$ cat config.mk
export PLATFORM = asap7
export DESIGN_NAME = gpio_bank
export DESIGN_NICKNAME = d
export VERILOG_FILES = /design/src/rtl/gpio_bank.sv
export SDC_FILE = /design/constraint.sdc
export NUM_CORES = 1
export LEC_CHECK = 0
export ABC_CLOCK_PERIOD_IN_PS = 840
export BUFFER_PORTS_ARGS = -buffer_cell BUFx2_ASAP7_75t_R
export CAP_MARGIN = 20
export CORE_MARGIN = 1
export CORE_UTILIZATION = 58
export CORNER = TC
export CTS_BUF_LIST = BUFx16f_ASAP7_75t_R
export CTS_CLUSTER_DIAMETER = 15
export DETAILED_ROUTE_END_ITERATION = 10
export PLACE_DENSITY = 0.85
export SYNTH_ARGS = -nofsm -noshare
export SYNTH_HDL_FRONTEND = slang
export SYNTH_SLANG_ARGS = --single-unit
$ cat constraint.sdc
# times in ps, capacitances in fF
create_clock -name clk_i -period 840 [get_ports clk_i]
set_clock_uncertainty 10 [all_clocks]
set_input_delay 84 -clock clk_i [delete_from_list [all_inputs] [get_ports clk_i]]
set_output_delay 84 -clock clk_i [all_outputs]
set_load 1 [all_outputs]
$ cat src/rtl/gpio_bank.sv
// gpio_bank: memory-mapped GPIO bank with input synchronisation, per-pin
// debounce, atomic set/clear/toggle, edge-event capture and level interrupt.
//
// Ports:
//   clk_i, rst_n_i          sole clock, async active-low reset
//   io_addr_i               word register offset
//   io_wdata_i, io_wr_i     write data / single-cycle write strobe
//   io_rd_i, io_rdata_o     single-cycle read strobe / registered read data
//   gpio_in_i               raw asynchronous pad inputs
//   gpio_out_o, gpio_oe_o   pad output data / output enable (1 = drive)
//   irq_o                   registered level interrupt
//
// Register map: 0 OUT, 1 OE, 2 IN, 3 SET, 4 CLR, 5 TGL, 6 RISE_EN,
// 7 FALL_EN, 8 EVENT (W1C), 9 IRQ_EN, 10 DB_THRESH, 11-15 unmapped.
module gpio_bank #(
  parameter int WIDTH       = 8,
  parameter int DATA_WIDTH  = 16,
  parameter int SYNC_STAGES = 2,
  parameter int DB_BITS     = 8
) (
  input  logic                  clk_i,
  input  logic                  rst_n_i,
  input  logic [3:0]            io_addr_i,
  input  logic [DATA_WIDTH-1:0] io_wdata_i,
  input  logic                  io_wr_i,
  input  logic                  io_rd_i,
  output logic [DATA_WIDTH-1:0] io_rdata_o,
  input  logic [WIDTH-1:0]      gpio_in_i,
  output logic [WIDTH-1:0]      gpio_out_o,
  output logic [WIDTH-1:0]      gpio_oe_o,
  output logic                  irq_o
);

  localparam int TW = (DB_BITS < DATA_WIDTH) ? DB_BITS : DATA_WIDTH;

  logic [WIDTH-1:0]      out_q, out_d, oe_q, oe_d;
  logic [WIDTH-1:0]      rise_en_q, rise_en_d, fall_en_q, fall_en_d;
  logic [WIDTH-1:0]      event_q, event_d, irq_en_q, irq_en_d;
  logic [DB_BITS-1:0]    thresh_q, thresh_d;
  logic [DATA_WIDTH-1:0] rdata_q, rdata_d;
  logic                  irq_q, irq_d;

  logic [WIDTH-1:0]      sync_q [SYNC_STAGES];
  logic [WIDTH-1:0]      stable_q, stable_d, stable_dly_q;
  logic [DB_BITS-1:0]    cnt_q [WIDTH];
  logic [DB_BITS-1:0]    cnt_d [WIDTH];

  logic [WIDTH-1:0]      synced, wsel, w1c, rise, fall;
  logic [DB_BITS-1:0]    thr_eff;
  logic [DB_BITS:0]      cnt_nx;
  logic [DATA_WIDTH-1:0] rd_val;

  assign synced = sync_q[SYNC_STAGES-1];
  assign wsel   = io_wdata_i[WIDTH-1:0];

  // A threshold of zero behaves as one so q always trails s by at least a cycle.
  assign thr_eff = (thresh_q == '0) ? DB_BITS'(1) : thresh_q;

  assign rise = stable_q & ~stable_dly_q & rise_en_q;
  assign fall = ~stable_q & stable_dly_q & fall_en_q;

  always_comb begin
    stable_d = stable_q;
    cnt_nx   = '0;
    for (int i = 0; i < WIDTH; i++) begin
      cnt_d[i] = cnt_q[i];
      cnt_nx   = {1'b0, cnt_q[i]} + {{DB_BITS{1'b0}}, 1'b1};
      if (synced[i] == stable_q[i]) begin
        cnt_d[i] = '0;
      end else if (cnt_nx >= {1'b0, thr_eff}) begin
        stable_d[i] = synced[i];
        cnt_d[i]    = '0;
      end else if (!(&cnt_q[i])) begin
        cnt_d[i] = cnt_nx[DB_BITS-1:0];
      end
    end
  end

  always_comb begin
    out_d     = out_q;
    oe_d      = oe_q;
    rise_en_d = rise_en_q;
    fall_en_d = fall_en_q;
    irq_en_d  = irq_en_q;
    thresh_d  = thresh_q;
    w1c       = '0;
    if (io_wr_i) begin
      case (io_addr_i)
        4'd0:  out_d     = wsel;
        4'd1:  oe_d      = wsel;
        4'd3:  out_d     = out_q | wsel;
        4'd4:  out_d     = out_q & ~wsel;
        4'd5:  out_d     = out_q ^ wsel;
        4'd6:  rise_en_d = wsel;
        4'd7:  fall_en_d = wsel;
        4'd8:  w1c       = wsel;
        4'd9:  irq_en_d  = wsel;
        4'd10: begin
          thresh_d         = '0;
          thresh_d[TW-1:0] = io_wdata_i[TW-1:0];
        end
        default: ;
      endcase
    end
    // New events are OR-ed in after the clear, so a same-cycle set wins.
    event_d = (event_q & ~w1c) | rise | fall;
    irq_d   = |(event_q & irq_en_q);
  end

  // Reads sample current register state, so a concurrent write is not seen.
  always_comb begin
    rd_val  = '0;
    rdata_d = rdata_q;
    case (io_addr_i)
      4'd0:  rd_val[WIDTH-1:0] = out_q;
      4'd1:  rd_val[WIDTH-1:0] = oe_q;
      4'd2:  rd_val[WIDTH-1:0] = stable_q;
      4'd6:  rd_val[WIDTH-1:0] = rise_en_q;
      4'd7:  rd_val[WIDTH-1:0] = fall_en_q;
      4'd8:  rd_val[WIDTH-1:0] = event_q;
      4'd9:  rd_val[WIDTH-1:0] = irq_en_q;
      4'd10: rd_val[TW-1:0]    = thresh_q[TW-1:0];
      default: ;
    endcase
    if (io_rd_i) rdata_d = rd_val;
  end

  always_ff @(posedge clk_i or negedge rst_n_i) begin
    if (!rst_n_i) begin
      out_q        <= '0;
      oe_q         <= '0;
      rise_en_q    <= '0;
      fall_en_q    <= '0;
      event_q      <= '0;
      irq_en_q     <= '0;
      thresh_q     <= '0;
      rdata_q      <= '0;
      irq_q        <= 1'b0;
      stable_q     <= '0;
      stable_dly_q <= '0;
      for (int k = 0; k < SYNC_STAGES; k++) sync_q[k] <= '0;
      for (int i = 0; i < WIDTH; i++) cnt_q[i] <= '0;
    end else begin
      out_q        <= out_d;
      oe_q         <= oe_d;
      rise_en_q    <= rise_en_d;
      fall_en_q    <= fall_en_d;
      event_q      <= event_d;
      irq_en_q     <= irq_en_d;
      thresh_q     <= thresh_d;
      rdata_q      <= rdata_d;
      irq_q        <= irq_d;
      stable_q     <= stable_d;
      stable_dly_q <= stable_q;
      sync_q[0]    <= gpio_in_i;
      for (int k = 1; k < SYNC_STAGES; k++) sync_q[k] <= sync_q[k-1];
      for (int i = 0; i < WIDTH; i++) cnt_q[i] <= cnt_d[i];
    end
  end

  assign gpio_out_o = out_q;
  assign gpio_oe_o  = oe_q;
  assign io_rdata_o = rdata_q;
  assign irq_o      = irq_q;

endmodule

==> results by group, run 1 <==
Status
  – Status: finished, final reports clean

Power
  – Peak supply drop: 2.163 mV
  – Pint: 430.3 µW
  – Flop pwr share: 38.8%
  – Gate power share: 22.0%
  – Pwr Density: 4244 nW/µm²
  – Sw power: 218.6 µW
  – Leak: 0.1067 µW
  – Sw Ratio: 33.69%
  – Clk network pwr share: 39.3%

STA
  – Least-Margin Pin Slew: 231.5 ps
  – Fin Hold WS: 12.67 ps
  – Final TNS setup: 0 ps
  – Slew Limit Fails: 0
  – Tcrit/Tclk final: 59.19%
  – Final setup fails: 0
  – Fin crit period: 497.2 ps
  – RSZ-0062 raised after global routing: false
  – Slew headroom: 27.66%
  – Fmax: 2.011 GHz
  – Fin. Hold Viols: 0

Synth
  – Top_reg_cell synth: DFFASRHQNx1
  – Post-synth top area share: 45.17%
  – Synth area leaders: DFFASRHQNx1, OA21x2, NAND2x1
  – Post-synthesis sequential element count: 161
  – Syn. warnings: 1
  – Avg Inst Size Synth: 0.1511 µm²
  – Share of the yosys chip area belonging to registers: 45.17%
  – Synth cell types: 45
  – Top cells by count, synth: DFFASRHQNx1, INVx1, NAND2x1
  – Synthesized cell area: 135.1 µm²
  – Largest area contributor in the netlist: DFFASRHQNx1
  – Top-count cell post-synth: DFFASRHQNx1
  – Synth async-reset ratio: 100.0%
  – Post-Syn Instances: 894

Floorplan
  – Top-Level Pins: 65
  – Die X: 17.26 µm
  – Initial Utilization: 58.69%
  – Core area: 230.2 µm²
  – Die span in y: 17.26 µm
  – Die Area: 298.0 µm²
  – Row cnt: 56

Worst setup path
  – CP arrival: 538 ps
  – CP endpoint kind: flip-flop
  – R2R setup slack: 343 ps
  – Reg2Reg Depth: 7
  – Worst r2r src: thresh_q[6]
  – WS Path Type: flip-flop to flip-flop
  – CP max FO: 20
  – CP startpoint kind: flip-flop
  – FF-to-FF End: cnt_q[31]
  – Worst EP required: 881 ps

Routing
  – Initial DRC count: 246
  – Vias per inst: 7.670
  – Via count: 9,196
  – Initial DRT Pass Iterations: 4
  – Detailed-route DRC error count: 0
  – Wirelength, routed: 2627 µm
  – Post-route ant nets: 0
  – WL per Instance: 2.191 µm

Min path
  – Worst Hold End: sync_q[8]
  – Hold Crit Class: input pin to flip-flop
  – HP Start: gpio_in_i[0]
  – WHS Path Cells: 1

Clock tree
  – CTS max path bufs: 2
  – Clock sink count: 161
  – CTS Buf Count: 17
  – Clock Tree Root: BUFx16f
  – TritonCTS clock tree: done
  – CTS clk-pin slew, worst paths: 15 ps
  – Post-CTS setup buffer count: 0
  – Post-CTS resize count: 0
  – Post-CTS Hold Buffers: 0
  – CTS H-Tree Depth: 4
  – Worst skew pair latency: 62 ps

Cells and area
  – Nets: 1,113
  – Diodes inserted: 0
  – Layout Area Growth over Synthesis: 13.16%
  – Fillers: 1,068
  – Share of layout cells above drive strength 1: 29.62%
  – Biggest register: cnt_q
  – Largest register FFs: 64

Global route
  – All-layer global routing usage: 10.74%
  – Total gr overflow: 0
  – First-pass GRT wire length: 4225 µm
  – Vias in the first global route: 8,248
  – Largest net degree at the start of global routing: 129

Placed design
  – Dpl hpwl: 1771 µm
  – Input/output buffers: 48
  – GP Congestion: 0.5680

Run
  – Max cap viols: 0
[critical path, cell delays in order, from the launching register on]
cell and delay, ps:
DFFASRHQNx1 154, INVx1 82, OA211x2 66, OR4x1 50, AO21x1 32, NAND2x1 19
NOR3x1 36, AND2x2 33
[stage by stage]
stage	setup slack, ps	cell area (µm²)	cells	utilization [%]	total power, µW
after floorplan	417.4	142.4	1061	-	366.4
after global placement	360.8	145.2	1166	63.08	392.1
after detailed placement	359.6	145.2	1166	63.08	394.2
after CTS	343.4	152.5	1198	66.22	647.5
after global routing	326.0	152.9	1199	66.41	665.6
final	342.8	152.9	1199	66.41	649.0
[area by class of cell]
cell class | count | area (µm²) | share of cell area, %
Timing Repair Buffer | 52 | 4.287 | 2.803
Inverter | 100 | 4.374 | 2.860
Clock inverter | 15 | 1.793 | 1.173
Multi-Input combinational cell | 573 | 65.32 | 42.72
Sequential cell | 161 | 61.03 | 39.91
Clock buffer | 17 | 5.453 | 3.566
Tap cell | 112 | 3.266 | 2.136
Tie cell | 169 | 7.392 | 4.834
[power groups by stage]
stage          Clock, µW  Combinational (µW)  Sequential, µW
2_1_floorplan          0                 131             236
3_3_place_gp           0                 139             254
3_5_place_dp           0                 140             254
4_1_cts              255                 141             251
5_1_grt              262                 149             254
6_report             255                 143             252
[cell usage in the layout, fill, tap and decap left out, types with 3 or more instances in the layout]
cell,instances
AND3x2,3
INVx3,3
TIEHIx1,161
OA21x2,61
AOI22x1,7
BUFx2,47
INVx5,3
INVx1,101
OR5x1,10
AND3x1,23
NOR2x1,28
OA211x2,26
AND4x1,9
XNOR2x2,17
OR4x1,17
TIELOx1,8
NAND2x1,67
OA22x2,17
AO21x1,31
AO221x1,6
NAND3x1,7
AOI21x1,13
XOR2x2,36
AND2x2,32
OA222x2,11
OAI22x1,10
MAJx2,5
AO32x1,24
BUFx16f,17
AOI221x1,5
AND2x4,6
OAI21x1,27
OR3x1,32
DFFASRHQNx1,161
FAx1,7
OR2x2,19
NOR3x1,5
[per-layer routing]
layer  up-vias  GRT usage, %  wire length, µm
M6           0             0                0
M2        5163         25.55              902
M5           0         1.846               39
M1        3288             -                -
M4          46         2.539              312
M7           -             0                0
M3         699         22.60             1373
[logic make-up after synthesis]
group | count (synthesis) | share of synthesized area (%)
simple gates | 260 | 18.30
compound gates | 247 | 22.08
flops | 161 | 45.17
buf+inv | 158 | 6.431
xor+xnor | 54 | 6.420
fa+ha+maj | 12 | 1.543
other cells | 2 | 0.06474
[worst max path at each step]
stage,from,to,slack (ps),cells after the start
global route,thresh_q[6],cnt_q[31],326,7
global placement,thresh_q[6],cnt_q[31],361,7
finish,thresh_q[6],cnt_q[31],343,7
floorplan,cnt_q[32],cnt_q[34],417,9
CTS,thresh_q[6],cnt_q[31],343,7
detailed placement,thresh_q[6],cnt_q[31],360,7
Note: power is estimated with default switching activity, not from simulation.
==> run 2: changes to the inputs <==
- ABC_CLOCK_PERIOD_IN_PS: 840 -> 430
- CORE_UTILIZATION: 58 -> 55
- PLACE_DENSITY: 0.85 -> 0.84
- clock period: 840 -> 430 ps (I/O delays scaled with it)
==> run 2 against run 1 <==
Effect of this change: the flow now finishes with violations (negative hold slack); largest power group unchanged; setup slack lost 330 ps; count of clock-buffer cells in the layout is the same; first-iteration DRC count down 4.5%; maximum frequency grew 19%; highest routed layer unchanged; critical path depth rose by 2; critical endpoint is now cnt_q[34]; hold slack lost 14 ps; final cell count increased by 4.3%; sequential share of layout area is 1.0 points lower; total power is 98% higher; die area increased by 4.8%.
==> results by group, run 2 (synthesis results as in run 1) <==
Routing
  – Wl on M2: 913 µm (was 902 µm)
  – Post-route ant nets: 0 (unchanged)
  – Vias per inst: 7.520 (was 7.670)
  – M4 Routed Length: 303 µm (was 312 µm)
  – Via count: 9,408 (was 9,196)
  – Initial DRC count: 235 (was 246)
  – Detailed-route DRC error count: 0 (unchanged)
  – Wirelength, routed: 2654 µm (was 2627 µm)
  – WL per Instance: 2.122 µm (was 2.191 µm)
  – Initial DRT Pass Iterations: 4 (unchanged)
  – M3 WL: 1387 µm (was 1373 µm)

STA
  – Tcrit/Tclk final: 97.11% (was 59.19%)
  – Setup ws final: 12.42 ps (was 342.8 ps)
  – Fin Hold WS: -1.772 ps (was 12.67 ps)
  – Slew Limit Fails: 0 (unchanged)
  – RSZ-0062 raised after global routing: false (unchanged)
  – Fmax: 2.395 GHz (was 2.011 GHz)
  – Final TNS setup: 0 ps (unchanged)
  – Fin crit period: 417.6 ps (was 497.2 ps)
  – Least-Margin Pin Slew: 148.7 ps (was 231.5 ps)
  – Slew headroom: 53.54% (was 27.66%)
  – Final setup fails: 0 (unchanged)
  – Fin. Hold Viols: 5 (was 0)

Floorplan
  – Die Area: 312.4 µm² (was 298.0 µm²)
  – Initial Utilization: 56.26% (was 58.69%)
  – Die span in y: 17.67 µm (was 17.26 µm)
  – Row cnt: 57 (was 56)
  – Die X: 17.67 µm (was 17.26 µm)
  – Core area: 240.2 µm² (was 230.2 µm²)
  – Top-Level Pins: 65 (unchanged)

Global route
  – Largest net degree at the start of global routing: 68 (was 129)
  – Total gr overflow: 0 (unchanged)
  – First-pass GRT wire length: 4251 µm (was 4225 µm)
  – All-layer global routing usage: 10.21% (was 10.74%)
  – Vias in the first global route: 8,694 (was 8,248)

Cells and area
  – Diodes inserted: 0 (unchanged)
  – Footprint of the multi-input gates: 65.33 µm² (was 65.32 µm²)
  – Largest register FFs: 64 (unchanged)
  – Share of layout cells above drive strength 1: 32.89% (was 29.62%)
  – Layout Area Growth over Synthesis: 16.16% (was 13.16%)
  – Final instance area: 157.0 µm² (was 152.9 µm²)
  – Post-Route Utilization: 65.36% (was 66.41%)
  – Nets: 1,163 (was 1,113)
  – Commonest cells after routing, fill and taps aside: DFFASRHQNx1, TIEHIx1, INVx1 (unchanged)
  – Register area: 61.03 µm² (unchanged)
  – Fillers: 1,095 (was 1,068)
  – Biggest register: cnt_q (unchanged)

Clock tree
  – CTS clk-pin slew, worst paths: 14 ps (was 15 ps)
  – CTS H-Tree Depth: 4 (unchanged)
  – CTS max path bufs: 2 (unchanged)
  – Clock sink count: 161 (unchanged)
  – Worst skew pair latency: 61 ps (was 62 ps)
  – TritonCTS clock tree: done (unchanged)
  – Clock Tree Root: BUFx16f (unchanged)
  – CTS Buf Count: 17 (unchanged)

Power
  – Pwr Density: 8173 nW/µm² (was 4244 nW/µm²)
  – Peak supply drop: 4.673 mV (was 2.163 mV)
  – Pwr Total: 1283 µW (was 649.0 µW)
  – Leak: 0.1123 µW (was 0.1067 µW)

Run
  – Max cap viols: 0 (unchanged)

Worst setup path
  – Reg2Reg Depth: 9 (was 7)
  – WS Path Type: flip-flop to flip-flop (unchanged)
  – Worst r2r src: cnt_q[36] (was thresh_q[6])
  – Worst EP required: 458 ps (was 881 ps)
  – FF-to-FF End: cnt_q[34] (was cnt_q[31])
  – CP arrival: 446 ps (was 538 ps)
  – R2R setup slack: 12 ps (was 343 ps)
  – CP endpoint kind: flip-flop (unchanged)
  – CP max FO: 9 (was 20)
  – CP startpoint kind: flip-flop (unchanged)

Status
  – Failing checks: negative hold slack
  – Status: complete, but fails checks (was finished, final reports clean)

Placed design
  – Input/output buffers: 48 (unchanged)
  – Dpl hpwl: 1885 µm (was 1771 µm)
  – Placed cell areas: 148.1 µm² (was 145.2 µm²)
  – GP Congestion: 0.5696 (was 0.5680)
  – DP Worst Slack: 6.525 ps (was 359.6 ps)

Min path
  – Hold Crit Class: input pin to asynchronous set/reset pin (was input pin to flip-flop)
run 2: layout make-up:
type	instances	area share (%)
tap	114	2.118
tie	169	4.709
sequential	161	38.88
inverter	100	2.787
multi-input combinational	573	41.62
timing repair buffer	102	5.146
clock buffer	17	3.474
clock inverter	15	1.263
run 2: through the flow:
step | instances | hold WS (ps)
6_report | 1251 | -1.772
5_1_grt | 1251 | 1.073
4_1_cts | 1248 | 1.221
3_5_place_dp | 1200 | 37.95
3_3_place_gp | 1200 | 36.66
2_1_floorplan | 1061 | 11.84
run 2: worst max path at each step:
stage | endpoint | slack, ps | cells after the start | from
after global placement | cnt_q[0] | 13 | 8 | cnt_q[2]
final | cnt_q[34] | 12 | 9 | cnt_q[36]
after CTS | cnt_q[3] | 6 | 8 | cnt_q[2]
after floorplan | cnt_q[34] | 7 | 9 | cnt_q[32]
after global routing | cnt_q[52] | 0.6 | 10 | cnt_q[51]
after detailed placement | cnt_q[5] | 7 | 8 | cnt_q[2]
run 2: where the power goes:
group          switching (µW)  leakage (µW)  internal, µW
Clock                     209        0.0103           287
Combinational             167        0.0754           161
Sequential               53.8        0.0267           405
Total                     429         0.112           853
run 2: worst max-delay path, cell delays in order, from the launching register on:
cell and delay, ps:
DFFASRHQNx1 66, OR5x1 57, OR3x1 45, INVx1 19, FAx1 54, INVx1 12
OA211x2 37, AND4x1 21, OAI21x1 22, AND5x1 50
run 2: what timing repair did:
item	4_1_cts	5_1_grt
endpoints found under the hold margin	8	0
setup buffers	0	3
gates resized for setup	0	1
hold buffers	16	0
endpoints found under the setup margin	0	11
run 2: routing by layer:
metal	up-vias	GRT usage [%]	share of wire, %
M1	3388	-	-
M7	-	0	0
M2	5312	23.78	34
M4	40	2.338	11
M6	0	0	0
M5	0	1.996	1.8
M3	668	21.67	52
==> run 3: changes to the inputs <==
==> constraint.sdc (replaced) <==
# times in ps, capacitances in fF
create_clock -name clk_i -period 430 [get_ports clk_i]
set_clock_uncertainty 10 [all_clocks]
set_input_delay 21.5 -clock clk_i [delete_from_list [all_inputs] [get_ports clk_i]]
set_output_delay 21.5 -clock clk_i [all_outputs]
set_load 1 [all_outputs]
==> run 3 against run 2 <==
Effect of this change: critical path depth decreased by 1; the flow now finishes without violations; sequential share of layout area decreased by 0.52 points; routed wire length increased by 1.2%; setup slack got worse by 2.9 ps; maximum frequency decreased by 0.68%; largest power group unchanged; die area unchanged; count of clock-buffer cells in the layout unchanged; cell area increased by 1.4%; sequential power about the same; via count increased by 0.75%.
==> results by group, run 3 (synthesis results as in run 1) <==
Status
  – Status: finished, final reports clean (was complete, but fails checks)

Routing
  – Detailed-route DRC error count: 0 (unchanged)
  – Post-route ant nets: 0 (unchanged)
  – WL per Instance: 2.116 µm (was 2.122 µm)
  – Initial DRC count: 287 (was 235)
  – Initial DRT Pass Iterations: 4 (unchanged)
  – Wirelength, routed: 2685 µm (was 2654 µm)
  – Via count: 9,479 (was 9,408)
  – Vias per inst: 7.470 (was 7.520)

Worst setup path
  – WS Path Type: flip-flop to flip-flop (unchanged)
  – CP arrival: 449 ps (was 446 ps)
  – R2R setup slack: 10 ps (was 12 ps)
  – Reg2Reg Depth: 8 (was 9)
  – Critical path cell sequence: OR5x1 > OR3x2 > INVx1 > FAx1 > OR5x1 > AO21x2 > AND3x2 > AND3x2 (was OR5x1 > OR3x1 > INVx1 > FAx1 > INVx1 > OA211x2 > AND4x1 > OAI21x1 > AND5x1)
  – Worst r2r src: cnt_q[18] (was cnt_q[36])
  – FF-to-FF End: cnt_q[23] (was cnt_q[34])
  – CP max FO: 8 (was 9)
  – Worst path max stage delay: 63 ps (was 66 ps)
  – CP startpoint kind: flip-flop (unchanged)
  – Worst setup path end: cnt_q[23] (was cnt_q[34])
  – Critical Path Start: cnt_q[18] (was cnt_q[36])
  – CP max-delay cell: FAx1 (was DFFASRHQNx1)
  – Worst EP required: 459 ps (was 458 ps)
  – CP endpoint kind: flip-flop (unchanged)

Min path
  – HP Start: gpio_in_i[2]
  – Hold Crit Class: input pin to flip-flop (was input pin to asynchronous set/reset pin)

STA
  – Slew headroom: 53.37% (was 53.54%)
  – Least-Margin Pin Slew: 149.2 ps (was 148.7 ps)
  – RSZ-0062 raised after global routing: false (unchanged)
  – Fin Hold WS: 3.426 ps (was -1.772 ps)
  – Fin. Hold Viols: 0 (was 5)
  – Final TNS setup: 0 ps (unchanged)
  – Final setup fails: 0 (unchanged)
  – Tcrit/Tclk final: 97.78% (was 97.11%)
  – Fmax: 2.378 GHz (was 2.395 GHz)
  – Fin crit period: 420.4 ps (was 417.6 ps)
  – Slew Limit Fails: 0 (unchanged)

Clock tree
  – CTS Buf Count: 17 (unchanged)
  – TritonCTS clock tree: done (unchanged)
  – CTS H-Tree Depth: 4 (unchanged)
  – Clock Tree Root: BUFx16f (unchanged)
  – Worst skew pair latency: 61 ps (about the same)
  – CTS clk-pin slew, worst paths: 14 ps (about the same)
  – CTS max path bufs: 2 (unchanged)
  – Clock sink count: 161 (unchanged)

Power
  – Pwr Density: 8249 nW/µm² (was 8173 nW/µm²)
  – Peak supply drop: 4.390 mV (was 4.673 mV)
  – Pwr Total: 1313 µW (was 1283 µW)
  – Leak: 0.1142 µW (was 0.1123 µW)

Floorplan
  – Top-Level Pins: 65 (unchanged)
  – Die X: 17.67 µm (unchanged)
  – Core area: 240.2 µm² (unchanged)
  – Die Area: 312.4 µm² (unchanged)
  – Initial Utilization: 56.26% (unchanged)
  – Row cnt: 57 (unchanged)
  – Die span in y: 17.67 µm (unchanged)

Cells and area
  – Diodes inserted: 0 (unchanged)
  – Biggest register: cnt_q (unchanged)
  – Nets: 1,181 (was 1,163)
  – Post-route insts no fill: 1,269 (was 1,251)
  – Largest register FFs: 64 (unchanged)
  – Share of layout cells above drive strength 1: 33.94% (was 32.89%)
  – Layout Area Growth over Synthesis: 17.75% (was 16.16%)
  – Commonest cells after routing, fill and taps aside: DFFASRHQNx1, TIEHIx1, INVx1 (unchanged)

Global route
  – First-pass GRT wire length: 4358 µm (was 4251 µm)
  – Vias in the first global route: 8,856 (was 8,694)
  – Total gr overflow: 0 (unchanged)
  – All-layer global routing usage: 10.44% (was 10.21%)
  – Largest net degree at the start of global routing: 70 (was 68)

Placed design
  – Dpl hpwl: 1857 µm (was 1885 µm)
  – GP Congestion: 0.5690 (was 0.5696)
  – Placed Cells incl. Taps: 1,198 (was 1,200)
  – Input/output buffers: 48 (unchanged)

Run
  – Max cap viols: 0 (unchanged)
run 3: report_power, final:
group          internal (µW)  switching, µW
combinational            163            169
sequential               405           52.9
clock                    296            227
total                    864            448
run 3: per-stage QoR:
stage	utilization, %	setup WS, ps	cell area, µm²
floorplan	-	7.372	142.4
global placement	61.63	14.08	148.0
detailed placement	61.63	5.788	148.0
CTS	66.17	2.600	158.9
global route	66.25	0.07430	159.1
finish	66.25	9.566	159.1
run 3: how the worst min path moves through the flow:
| stage | to | slack, ps | cells past startpoint |
|---|---|---|---|
| floorplan | cnt_q[0] | -10 | 0 |
| global placement | sync_q[11] | 17 | 1 |
| detailed placement | sync_q[8] | 17 | 1 |
| CTS | sync_q[13] | 0.3 | 4 |
| global route | sync_q[9] | 1 | 4 |
| finish | sync_q[10] | 3 | 4 |
run 3: repair_timing:
action / 4_1_cts / 5_1_grt
setup buffers: 0 / 2
endpoints found under the setup margin: 0 / 9
endpoints found under the hold margin: 114 / 0
hold buffers: 37 / 0
gates resized for setup: 0 / 1
run 3: area by class of cell:
cell class,instances,area [µm²]
Sequential cell,161,61.03
Timing Repair Buffer,120,9.462
Tie cell,169,7.392
Inverter,100,4.374
Clock inverter,15,2.741
Fill cell,1118,81.06
Clock buffer,17,5.453
Multi-Input combinational cell,573,65.33
Tap cell,114,3.324
run 3: critical path: cells and delay by family (launching register included):
kind / cells / cell delay, ps
AND/OR/NAND/NOR: 5 / 225
adder cells (fa/ha/maj): 1 / 63
flip-flops: 1 / 61
AO/OA/AOI/OAI: 1 / 21
buffers and inverters: 1 / 18
run 3: metal layers:
layer  wire, µm  GRT usage [%]  vias up  part of all wire (%)
M1            -              -     3424                     -
M2          902          24.38     5290                    34
M3         1411          22.25      715                    53
M4          328          2.203       50                    12
M5           42          2.035        0                   1.6
M6            0              0        0                     0
M7            0              0        -                     0
